## config.mk

```make
export PLATFORM = ihp-sg13g2
export DESIGN_NAME = step_decoder
export DESIGN_NICKNAME = d
export VERILOG_FILES = /design/src/rtl/step_decoder.sv
export SDC_FILE = /design/constraint.sdc
export NUM_CORES = 1
export LEC_CHECK = 0
export BUFFER_PORTS_ARGS = -buffer_cell sg13g2_buf_2
export CAP_MARGIN = 20
export CORE_MARGIN = 30
export CORE_UTILIZATION = 34
export DETAILED_ROUTE_END_ITERATION = 6
export PLACE_DENSITY_LB_ADDON = 0.08
export SLEW_MARGIN = 20
export SYNTH_ARGS = -nofsm -noshare
export SYNTH_HDL_FRONTEND = slang
export SYNTH_SLANG_ARGS = --single-unit
```

## constraint.sdc

```tcl
create_clock -name clk -period 1.5 [get_ports clk]
set_input_delay 0.075 -clock clk [delete_from_list [all_inputs] [get_ports clk]]
set_output_delay 0.075 -clock clk [all_outputs]
set_load 0.005 [all_outputs]
```

## src/rtl/step_decoder.sv

```systemverilog
// Registered 3-to-8 step decoder: binary step index in, one-hot step out held for DWELL cycles.
// Optional break-before-make gap cycle between scan steps when STEP_DECODER_GAP_EN is defined.
module step_decoder #(
   parameter int DWELL = 4
) (
   input  logic       clk,
   input  logic       rst_n,
   input  logic       in_valid,
   input  logic [2:0] in_code,
   output logic       in_ready,
   input  logic       scan,
   input  logic       clear,
   output logic [7:0] step,
   output logic       step_valid,
   output logic       wrap
);

   localparam int CNT_W = (DWELL > 1) ? $clog2(DWELL) : 1;
   localparam logic [CNT_W-1:0] CNT_RELOAD = CNT_W'(DWELL - 1);

`ifdef STEP_DECODER_GAP_EN
   typedef enum logic [1:0] {IDLE = 2'd0, HOLD = 2'd1, GAP = 2'd2} state_t;
`else
   typedef enum logic [1:0] {IDLE = 2'd0, HOLD = 2'd1} state_t;
`endif

   state_t           r_state;
   state_t           w_stateNext;
   logic [2:0]       r_code;
   logic [2:0]       w_codeNext;
   logic [2:0]       w_codeInc;
   logic [CNT_W-1:0] r_cnt;
   logic [CNT_W-1:0] w_cntNext;
   logic [7:0]       r_step;
   logic [7:0]       w_stepNext;
   logic             r_stepValid;
   logic             r_wrap;
   logic             w_wrapNext;
   logic             w_expire;

   function automatic logic [7:0] oneHot(input logic [2:0] idx);
      oneHot = 8'd1 << idx;
   endfunction

   assign w_codeInc = r_code + 3'd1;
   assign w_expire  = (r_state == HOLD) && (r_cnt == '0);

   always_ff @(posedge clk or negedge rst_n) begin
      if (!rst_n) begin
         r_state <= IDLE;
      end else begin
         r_state <= w_stateNext;
      end
   end

   always_comb begin
      w_stateNext = r_state;
      if (clear) begin
         w_stateNext = IDLE;
      end else begin
         case (r_state)
            IDLE: begin
               if (in_valid) begin
                  w_stateNext = HOLD;
               end
            end
            HOLD: begin
               if (w_expire) begin
`ifdef STEP_DECODER_GAP_EN
                  w_stateNext = scan ? GAP : IDLE;
`else
                  w_stateNext = scan ? HOLD : IDLE;
`endif
               end
            end
`ifdef STEP_DECODER_GAP_EN
            GAP: begin
               w_stateNext = HOLD;
            end
`endif
            default: begin
               w_stateNext = IDLE;
            end
         endcase
      end
   end

   // scan is only looked at on the expiry cycle, so mid-dwell toggles are harmless
   always_comb begin
      w_codeNext = r_code;
      w_cntNext  = r_cnt;
      w_stepNext = r_step;
      w_wrapNext = 1'b0;
      if (clear) begin
         w_cntNext  = '0;
         w_stepNext = '0;
      end else begin
         case (r_state)
            IDLE: begin
               if (in_valid) begin
                  w_codeNext = in_code;
                  w_stepNext = oneHot(in_code);
                  w_cntNext  = CNT_RELOAD;
               end
            end
            HOLD: begin
               if (r_cnt != '0) begin
                  w_cntNext = r_cnt - CNT_W'(1);
               end else if (scan) begin
                  w_codeNext = w_codeInc;
                  w_cntNext  = CNT_RELOAD;
`ifdef STEP_DECODER_GAP_EN
                  w_stepNext = '0;
`else
                  w_stepNext = oneHot(w_codeInc);
                  w_wrapNext = (r_code == 3'd7);
`endif
               end else begin
                  w_stepNext = '0;
               end
            end
`ifdef STEP_DECODER_GAP_EN
            // code already advanced on the way in, so code 0 here means we came from 7
            GAP: begin
               w_stepNext = oneHot(r_code);
               w_wrapNext = (r_code == 3'd0);
            end
`endif
            default: begin
               w_stepNext = '0;
            end
         endcase
      end
   end

   always_ff @(posedge clk or negedge rst_n) begin
      if (!rst_n) begin
         r_code      <= 3'd0;
         r_cnt       <= '0;
         r_step      <= 8'd0;
         r_stepValid <= 1'b0;
         r_wrap      <= 1'b0;
      end else begin
         r_code      <= w_codeNext;
         r_cnt       <= w_cntNext;
         r_step      <= w_stepNext;
         r_stepValid <= (w_stepNext != 8'd0);
         r_wrap      <= w_wrapNext;
      end
   end

   always_comb begin
      in_ready   = (r_state == IDLE);
      step       = r_step;
      step_valid = r_stepValid;
      wrap       = r_wrap;
   end

`ifndef SYNTHESIS
   a_stepOneHot : assert property (@(posedge clk) disable iff (!rst_n) $onehot0(step));
   a_validMatch : assert property (@(posedge clk) disable iff (!rst_n) step_valid == (step != 8'd0));
   a_holdStep   : assert property (@(posedge clk) disable iff (!rst_n)
                                   (r_state == HOLD) |-> (step == oneHot(r_code)));
`endif

endmodule

```

## Yosys cells after proc, flatten, opt, wreduce, memory -nomap -nowiden

Index checks and enable logic that the tools add are counted.

- Register bits: 17
- Bits of input ports: 8
- Output and inout port bits: 11
- Logic and storage cells: 52

- Add/subtract/negate cells: 2
- Equal/unequal tests: 8
- Shift operators: 2
- Multiplexer cells: 23
- Bitwise logic cells: 1
- Reduce and logical (&&, ||, !) cells: 10

Operators by type and width:

| cell | count |
|---|---|
| $mux W8 | 4 |
| $pmux W8 S2 | 1 |
| $shl A1 B3 Y8 const A | 2 |
| $mux W2 | 7 |
| $mux W3 | 3 |
| $pmux W2 S2 | 2 |
| $reduce_bool A8 Y1 | 1 |
| $ne A2 B2 Y1 const B | 3 |
| $pmux W3 S2 | 1 |
| $mux W1 | 5 |
| $reduce_and A5 Y1 | 1 |
| $logic_not A2 Y1 | 2 |
| $ne A4 B3 Y1 const B | 1 |
| $reduce_bool A2 Y1 | 2 |
| $add A3 B1 Y3 const B | 1 |
| $eq A3 B3 Y1 const B | 1 |
| $ne A3 B2 Y1 const B | 1 |
| $ne A3 B3 Y1 const B | 1 |
| $reduce_and A3 Y1 | 1 |
| $reduce_bool A3 Y1 | 1 |
| $eq A2 B1 Y1 const B | 1 |
| $reduce_and A2 Y1 | 1 |
| $sub A2 B1 Y2 const B | 1 |
| $logic_and A1 B1 Y1 | 1 |
| $not A1 Y1 | 1 |

## Longest topological paths before layout

Gate-level depths: netlist of run 1.

- Word-level depth: 7
- Depth in mapped cells: 7
- Mapped depth without buffers: 5

## Least setup slack after synthesis of run 1

No wires, ideal clock.

- Path kind: reg-to-reg
- Start: register r_state[0]
- End: register r_stepValid (netlist: step_valid)
- Setup time: 0.124 ns
- Arrival: 0.985 ns
- Data required time: 1.376 ns
- Path slack: 0.391 ns
- Cell stages (with the launch flop): 7
- Buffers on the path: 1
- Clock period less this slack: 1.109 ns
- Cell sequence: dfrbpq_1 buf_16 nor2b_2 a221oi_1 a221oi_1 nand4_1 or4_1

- Longest elaborated chain between the ends: 4
- Elaborated cells between the ends (all ways): 5
- Those cells by class: 1 x eq/ne; 2 x mux; 2 x reduce/logical

Ends and longest elaborated chain:

| item | RTL line | RTL |
|---|---|---|
| start: declaration | 27 | `state_t r_state;` |
| start signal: assignment | 52 | `r_state <= w_stateNext;` |
| $eq A2 B1 Y1 / $logic_not A2 Y1 (equally long branches) | 98 | `case (r_state)` |
| $pmux W8 S2 * | 98 |  |
| $mux W8 * | 94 | `if (clear) begin` |
| $reduce_bool A8 Y1 * | 147 | `r_stepValid <= (w_stepNext != 8'd0);` |
| end signal: assignment | 147 |  |
| end: declaration | 36 | `logic r_stepValid;` |

Mark *: on every way between the ends. The rest lies on a longest branch, timed or not.
A chain may end at the register's enable or synchronous reset.

## Worst setup path after layout of run 1

Ends and elaborated chain as after synthesis.

==> results of run 1 <==
stage by stage:
| stage | area, um2 | worst slack, ns |
|---|---|---|
| after detailed placement | 1773 | 0.2771 |
| after global routing | 1818 | 0.1444 |
| after global placement | 1773 | 0.2905 |
| final | 1818 | 0.2457 |
| after CTS | 1818 | 0.2470 |
| after floorplan | 1642 | 0.3914 |
cell families after synthesis:
group                     Yosys count
muxes                               2
AOI/OAI and AO/OA                  21
and+or+nand+nor                    46
buffers and inverters              12
xor gates and xnor gates            2
DFF                                16
cell type report:
class,count,area share [%]
Timing Repair Buffer,24,11.38
Clock buffer,5,2.495
Sequential cell,16,43.11
Inverter,8,2.495
Multi-Input combinational cell,71,40.52
how the worst max path moves through the flow:
stage / from / end / depth (start not counted)
floorplan: r_state[0] / step_valid / 6
global placement: r_state[0] / step_valid / 6
detailed placement: r_state[0] / step_valid / 6
CTS: r_state[0] / step_valid / 6
global route: r_state[0] / step_valid / 6
finish: r_state[0] / step_valid / 6
flip-flops by register name (all words and copies together) (netlist names):
name        cells
step            8
r_code          3
r_cnt           2
r_state         1
step_valid      1
wrap            1
report_power, final:
part,switching [uW],total (uW),internal [uW]
sequential,29.5,668,639
clock,98.7,165,66.1
combinational,114,194,80.1
total,242,1030,785
synthesized netlist by cell type:
library cell  instances
a21oi_1               5
nand4_1               2
a21o_1                1
xnor2_1               1
xor2_1                1
nor2_1               11
dfrbpq_1             16
nand2b_1              6
nand3b_1              1
buf_2                 1
nor2b_1               1
o21ai_1               4
buf_4                 1
a221oi_1              9
nand2_1               5
buf_16                1
nand2b_2              1
a22oi_1               2
or2_1                 2
inv_1                 7
inv_2                 1
buf_1                 1
nor4_1                6
nor3_1                8
mux2_1                2
nor2b_2               1
or3_1                 1
or4_1                 1
routing by layer:
metal | vias up | GRT usage (%) | share of wire [%]
Metal4 | 0 | 0 | 1.3
Metal5 | - | 0 | 0
Metal2 | 369 | 7.033 | 49
Metal3 | 13 | 5.477 | 50
Metal1 | 424 | - | -
worst reg2reg max path, stage delays in order, from the launching register on:
cell	delay, ns
dfrbpq_1	0.22
buf_1	0.16
nand2b_1	0.16
nor3_1	0.06
a221oi_1	0.19
nand4_1	0.16
or4_1	0.18
==> impl_metrics.tcl, run 1 <==
set metrics [dict create \
    max-vdd-ir-drop_v 0.006057 \
    fin_cells 124 \
    synth_comb_area_leader "simple AND/OR/NAND/NOR gates" \
    cp.arrival_ns 1.32 \
    tritoncts "built" \
    r2r-end "step_valid" \
    postCtsSetupBuffers 0 \
    critical-path-max-stage-delay_ns 0.22 \
    grt_util_all_layers_pct 3.087 \
    firstDrtPassIters 4 \
    end_kind "flip-flop" \
    vias 806 \
    avgViaCountPerCell 6.500 \
    synth.distinct_cells 28 \
    synth-warning-count 1 \
    min_delay_path_depth 2 \
    fin_crit_ns 1.254 \
    r2r-start "r_state[0]" \
    cts_buffers 5 \
    skew_ns 0.01019 \
    syn_to_final_growth_pct 10.72 \
    rows 18 \
    layout_commonest_cell "buf_2" \
    final_nets 134 \
    die_h_um 129.5 \
    multiInputGateArea_um2 736.6 \
    regToRegSetupSlack_ns 0.25 \
    synth_area_um2 1642 \
    nWellTaps 0 \
    grt_start_max_net_pins 9 \
    cp-start-kind "flip-flop" \
    ctsHoldBuffers 0 \
    worst_pin_slew_ns 0.2773 \
    holdWs_ns 0.03122 \
    ant_nets 0 \
    finalSetupViolations 0 \
    cp_top_family "simple AND/OR/NAND/NOR gates" \
    worstHoldStart "clear" \
    power_uw 1027 \
    grt_pass1_wl_um 5371 \
    grt_pass1_vias 852 \
    drv_cap 0 \
    clock_sinks 16 \
    grt-ovfl-total 0 \
    leakage_uw 0.1855 \
    clock_path_buffers 2 \
    cp_max_fo 7 \
    layout-drive-gt1-share_pct 20.97 \
    fin_util_pct 38.66 \
    synth.area.mux_share_pct 2.210 \
    wl_metal2_um 1713 \
    wl_per_cell_um 28.13 \
    clockRootBuffer "buf_2" \
    ioPinCount 19 \
    fillers 313 \
    ctsResizeCount 0 \
    seq_area_um2 783.8 \
    dp_cells 119 \
    rsz0062_at_grt "no" \
    pwr_density_cell_nw_per_um2 564.8 \
    routed-wl-metal4_um 44 \
    reg2reg_depth 6 \
    synth_nets 107 \
    synth_top_area_cell "dfrbpq_1" \
    clkTransAtPathRegs_ns 0.06 \
    diodes 0 \
    max_clock_freq_ghz 0.7973 \
    crit_chain "buf_1, nand2b_1, nor3_1, a221oi_1, nand4_1, or4_1" \
    wl_um 3488 \
    wl_metal3_um 1730 \
    yosysSeqAreaShare_pct 47.74 \
    maxSlewHeadroom_pct 88.94 \
    grt_antenna_before_repair 0 \
    finalCritPeriodShare_pct 83.62 \
    final_cell_mix "buf_2, dfrbpq_1, nor2_1" \
    drv_slew 0 \
    die_area_um2 16770 \
    htreeDepth 2 \
    drv_fanout 0 \
    hold_violations 0 \
    drc_errors 0 \
    synth_xor_area_share_pct 1.768 \
    synth_cells 99 \
    ys_top_cells_by_area "dfrbpq_1, a221oi_1, nor2_1" \
    cp.required_ns 1.56 \
    synth_area_per_cell_um2 16.59 \
    status "complete, no violations" \
    die_w_um 129.5 \
    place_congestion 0.4800 \
    hold_end "r_cnt[1]" \
    clk_latency_ns 0.19 \
    drt-initial-drc-count 27 \
    synth_simple_gate_area_share_pct 25.86 \
    synth-compound-area-share_pct 15.02 \
    core_um2 4703 \
    critPathKind "flip-flop to flip-flop" \
    setup_tns_ns 0 \
    io_buffers 18 \
    start_util_pct 34.92 \
    ys_seq_elements 16 \
    hold_class "input pin to flip-flop" \
    synth_top_area_share_pct 47.74 \
    slowest_stage "dfrbpq_1" \
    hpwlAfterDp_um 2839 \
    cp_num_buf_inv 1 \
]
No activity file was read; power rests on OpenSTA's default activity.
==> run 2: changes to the inputs <==
==> constraint.sdc (replaced) <==
create_clock -name clk -period 1.2 [get_ports clk]
set_input_delay 0.06 -clock clk [delete_from_list [all_inputs] [get_ports clk]]
set_output_delay 0.06 -clock clk [all_outputs]
set_load 0.005 [all_outputs]
==> run 2 against run 1 <==
Cell area increased by 5.1%. Via count is 4.2% higher. First-iteration DRC count rose by 59%. Cell count increased by 6.5%. Count of clock-buffer cells in the layout unchanged. Critical path type unchanged. Critical endpoint unchanged. Highest routed layer unchanged.
==> impl_metrics.tcl, run 2 (synthesized netlist as in run 1, its figures left out) <==
set metrics [dict create \
    crit_chain "buf_4, nand2b_2, nor3_1, a221oi_1, nand4_1, or4_1" \
    seq_area_um2 787.5 \
    cp_max_fo 7 \
    cts_buffers 5 \
    hpwlAfterDp_um 2866 \
    leakage_uw 0.1812 \
    finalSetupViolations 0 \
    die_w_um 129.5 \
    finalCritPeriodShare_pct 95.33 \
    die_h_um 129.5 \
    clk_latency_ns 0.19 \
    wl_um 3546 \
    max_clock_freq_ghz 0.8742 \
    vias 840 \
    final_cell_mix "buf_2, dfrbpq_1, buf_1" \
    max-vdd-ir-drop_v 0.004798 \
    grt-ovfl-total 0 \
    ctsHoldBuffers 0 \
    grt_util_all_layers_pct 3.013 \
    final_nets 142 \
    fin_area_um2 1911 \
    clkTransAtPathRegs_ns 0.05 \
    pwr_density_cell_nw_per_um2 685.0 \
    grt_start_max_net_pins 9 \
    layout-drive-gt1-share_pct 25.76 \
    drv_slew 0 \
    critical-path-max-stage-delay_ns 0.21 \
    drc_errors 0 \
    pre_cts_ws_ns -0.01122 \
    clockRootBuffer "buf_2" \
    grt_antenna_before_repair 0 \
    status "complete, no violations" \
    hold_class "input pin to flip-flop" \
    place_congestion 0.4845 \
    fillers 302 \
    diodes 0 \
    end_kind "flip-flop" \
    critPathKind "flip-flop to flip-flop" \
    fin_cells 132 \
    clock_path_buffers 2 \
    rows 18 \
    cp.required_ns 1.27 \
    ioPinCount 19 \
    drt-initial-drc-count 43 \
    ant_nets 0 \
    grt_pass1_wl_um 5284 \
    slowest_stage "dfrbpq_2" \
    htreeDepth 2 \
    io_buffers 18 \
    setup_ws_ns 0.05607 \
    worst_pin_slew_ns 0.2541 \
    syn_to_final_growth_pct 16.35 \
    cp-startpoint "r_state[0]" \
    cp.arrival_ns 1.21 \
    tritoncts "built" \
    drv_fanout 0 \
    holdWs_ns 0.02030 \
    hold_violations 0 \
    drv_cap 0 \
    layout_commonest_cell "buf_2" \
    multiInputGateArea_um2 756.6 \
    die_area_um2 16770 \
    skew_ns 0.009390 \
    wl_per_cell_um 26.86 \
    nWellTaps 0 \
    avgViaCountPerCell 6.364 \
    placed_area_um2 1805 \
    largest_reg_flops 8 \
    maxSlewHeadroom_pct 89.86 \
    fin_crit_ns 1.144 \
    grt_pass1_vias 841 \
    firstDrtPassIters 4 \
    start_util_pct 34.92 \
    clock_sinks 16 \
    dp_cells 123 \
    worstHoldStart "clear" \
    core_um2 4703 \
    cp-start-kind "flip-flop" \
    r2r-start "r_state[0]" \
]
## run 2: worst max-delay path: cells and delay by family, from the launching register on
| kind | cells | cell delay, ns |
|---|---|---|
| and+or+nand+nor | 4 | 0.52 |
| AOI/OAI and AO/OA | 1 | 0.18 |
| DFF | 1 | 0.21 |
| buffers and inverters | 1 | 0.11 |
## run 2: worst paths after layout
check                                  end  slack [ns]  cells past startpoint
worst min-delay path              r_cnt[1]        0.02                      2
worst max register to register  step_valid        0.06                      6
worst min register to register   r_code[2]        0.30                      2
min in group asynchronous          step[6]        0.05                      1
worst max-delay path            step_valid        0.06                      6
max in group asynchronous          step[7]        0.87                      2
## run 2: power breakdown
part / internal, uW / switching (uW) / total, uW
Combinational: 118 / 160 / 277
Clock: 82.3 / 114 / 196
Sequential: 801 / 34.3 / 835
## run 2: routing by layer
layer | vias to the layer above | wire length, um | global-route usage (%)
Metal5 | - | 0 | 0
Metal4 | 0 | 122 | 0
Metal3 | 21 | 1683 | 5.215
Metal2 | 377 | 1740 | 7.033
Metal1 | 442 | - | -
## run 2: per-stage QoR
stage	total power (uW)	TNS [ns]	util [%]
3_5_place_dp	1106	-0.01122	38.39
4_1_cts	1305	0	39.35
6_report	1309	0	40.63
3_3_place_gp	1106	0	38.39
2_1_floorplan	1019	0	-
5_1_grt	1373	-0.0002878	40.63
## run 2: timing repair
action | 4_1_cts | 5_1_grt
setup endpoints to repair | 1 | 3
setup buffers | 0 | 4
pin swaps | 3 | 5
resized for setup | 0 | 7
## run 2: layout make-up
cell class,instances,share of cell area [%]
inverters,8,2.469
multi-input cells,71,39.60
repair buffers,32,14.34
flip-flops and latches,16,41.22
clock buffers,5,2.374
==> run 3: changes to the inputs <==
--- a/config.mk
+++ b/config.mk
@@ -9,6 +9,7 @@
 export CAP_MARGIN = 20
 export CORE_MARGIN = 30
 export CORE_UTILIZATION = 34
+export CTS_BUF_LIST = sg13g2_buf_4 sg13g2_buf_8
 export DETAILED_ROUTE_END_ITERATION = 6
 export PLACE_DENSITY_LB_ADDON = 0.08
 export SLEW_MARGIN = 20
==> run 3 against run 2 <==
Count of clock-buffer cells in the layout unchanged. Utilization up 0.46 points. Worst hold slack better by 0.0027 ns. Register-to-register slack about the same. Global-route usage about the same.
==> impl_metrics.tcl, run 3 (synthesized netlist as in run 1, its figures left out) <==
set metrics [dict create \
    hpwlAfterDp_um 2866 \
    rows 18 \
    die_h_um 129.5 \
    clock_sinks 16 \
    diodes 0 \
    die_w_um 129.5 \
    fin_area_um2 1932 \
    largest_reg_flops 8 \
    finalCritPeriodShare_pct 95.28 \
    max_clock_freq_ghz 0.8746 \
    grt_pass1_vias 849 \
    cp.required_ns 1.27 \
    layout-drive-gt1-share_pct 24.24 \
    drv_fanout 0 \
    cp-start-kind "flip-flop" \
    place_congestion 0.4845 \
    wl_per_cell_um 26.82 \
    firstDrtPassIters 4 \
    start_util_pct 34.92 \
    cp.arrival_ns 1.21 \
    tritoncts "built" \
    ant_nets 0 \
    skew_ns 0.004682 \
    placed_area_um2 1805 \
    io_buffers 18 \
    worst_pin_slew_ns 0.2613 \
    syn_to_final_growth_pct 17.68 \
    cts_buffers 5 \
    pwr_density_cell_nw_per_um2 717.6 \
    grt_pass1_wl_um 5306 \
    final_cell_mix "buf_2, dfrbpq_1, buf_1" \
    ioPinCount 19 \
    p_seq_share_pct 60.1 \
    clockRootBuffer "buf_4" \
    core_um2 4703 \
    htreeDepth 2 \
    die_area_um2 16770 \
    finalSetupViolations 0 \
    p_switching_uw 315.4 \
    vias 855 \
    critPathKind "flip-flop to flip-flop" \
    nWellTaps 0 \
    wl_um 3540 \
    combinationalPowerShare_pct 20.1 \
    holdWs_ns 0.02298 \
    drv_cap 0 \
    clkPwrFrac_pct 19.8 \
    grt_antenna_before_repair 0 \
    clock_path_buffers 2 \
    drt-initial-drc-count 36 \
    hold_violations 0 \
    p_int_uw 1071 \
    fin_crit_ns 1.143 \
    status "complete, no violations" \
    final_nets 142 \
    clkTransAtPathRegs_ns 0.04 \
    fin_util_pct 41.09 \
    avgViaCountPerCell 6.477 \
    switching_share_pct 22.74 \
    hold_class "input pin to flip-flop" \
    grt-ovfl-total 0 \
    end_kind "flip-flop" \
    maxSlewHeadroom_pct 89.58 \
    max-vdd-ir-drop_v 0.002780 \
    grt_start_max_net_pins 9 \
    grt_util_all_layers_pct 3.038 \
    drv_slew 0 \
    clk_latency_ns 0.19 \
    leakage_uw 0.1814 \
    drc_errors 0 \
    layout_commonest_cell "buf_2" \
    cp_max_fo 4 \
]
-- run 3: changes by cell type in the layout (fill, tap and decap cells not counted) --
cell / change
nand2_2: -1
buf_4: +5
dfrbpq_2: -1
buf_2: -5
dfrbpq_1: +1
nand2_1: +1
-- run 3: what timing repair did --
action / CTS / global route
setup buffers: 0 / 4
resized for setup: 0 / 5
pin swaps: 3 / 5
endpoints found under the setup margin: 1 / 3
hold buffers: 0 / 0
-- run 3: worst max-delay path, cell delays in order (launching register included) --
cell and delay [ns]:
dfrbpq_2 0.21, nor2b_2 0.11, a221oi_1 0.13, a221oi_1 0.21, nand4_1 0.18, or4_1 0.19
-- run 3: metal layers --
| metal | up-vias | GRT usage [%] | wire [um] |
|---|---|---|---|
| Metal3 | 27 | 5.477 | 1714 |
| Metal2 | 385 | 6.805 | 1702 |
| Metal5 | - | 0 | 0 |
| Metal4 | 0 | 0 | 123 |
| Metal1 | 443 | - | - |
-- run 3: area by class of cell --
class	instances	area, um2
Inverter	8	47.17
Timing Repair Buffer	32	274.0
Clock buffer	5	72.58
Fill cell	298	2771
Sequential cell	16	785.6
Multi-Input combinational cell	71	753.0
-- run 3: final timing paths --
kind	start	end	slack, ns	cells past startpoint
max in group asynchronous	rst_n	step[7]	0.87	2
hold / removal	clear	r_cnt[1]	0.02	2
setup / recovery	r_state[0]	step_valid	0.06	5
setup reg to reg	r_state[0]	step_valid	0.06	5
min in group asynchronous	rst_n	step[6]	0.04	1
hold reg to reg	r_code[2]	r_code[2]	0.29	2
-- run 3: per-stage QoR --
stage           TNS [ns]  worst slack, ns  power, uW  instances
2_1_floorplan          0          0.09140       1019         99
3_3_place_gp           0          0.03817       1106        123
3_5_place_dp    -0.01122         -0.01122       1106        123
4_1_cts                0         0.008254       1383        128
5_1_grt        -0.002737        -0.002737       1448        132
6_report               0          0.05667       1387        132
-- run 3: power groups by stage --
stage,registers (uW),clock network (uW),logic [uW]
2_1_floorplan,836,0,183
3_3_place_gp,839,0,267
3_5_place_dp,841,0,265
4_1_cts,834,282,267
5_1_grt,839,303,306
6_report,833,275,278
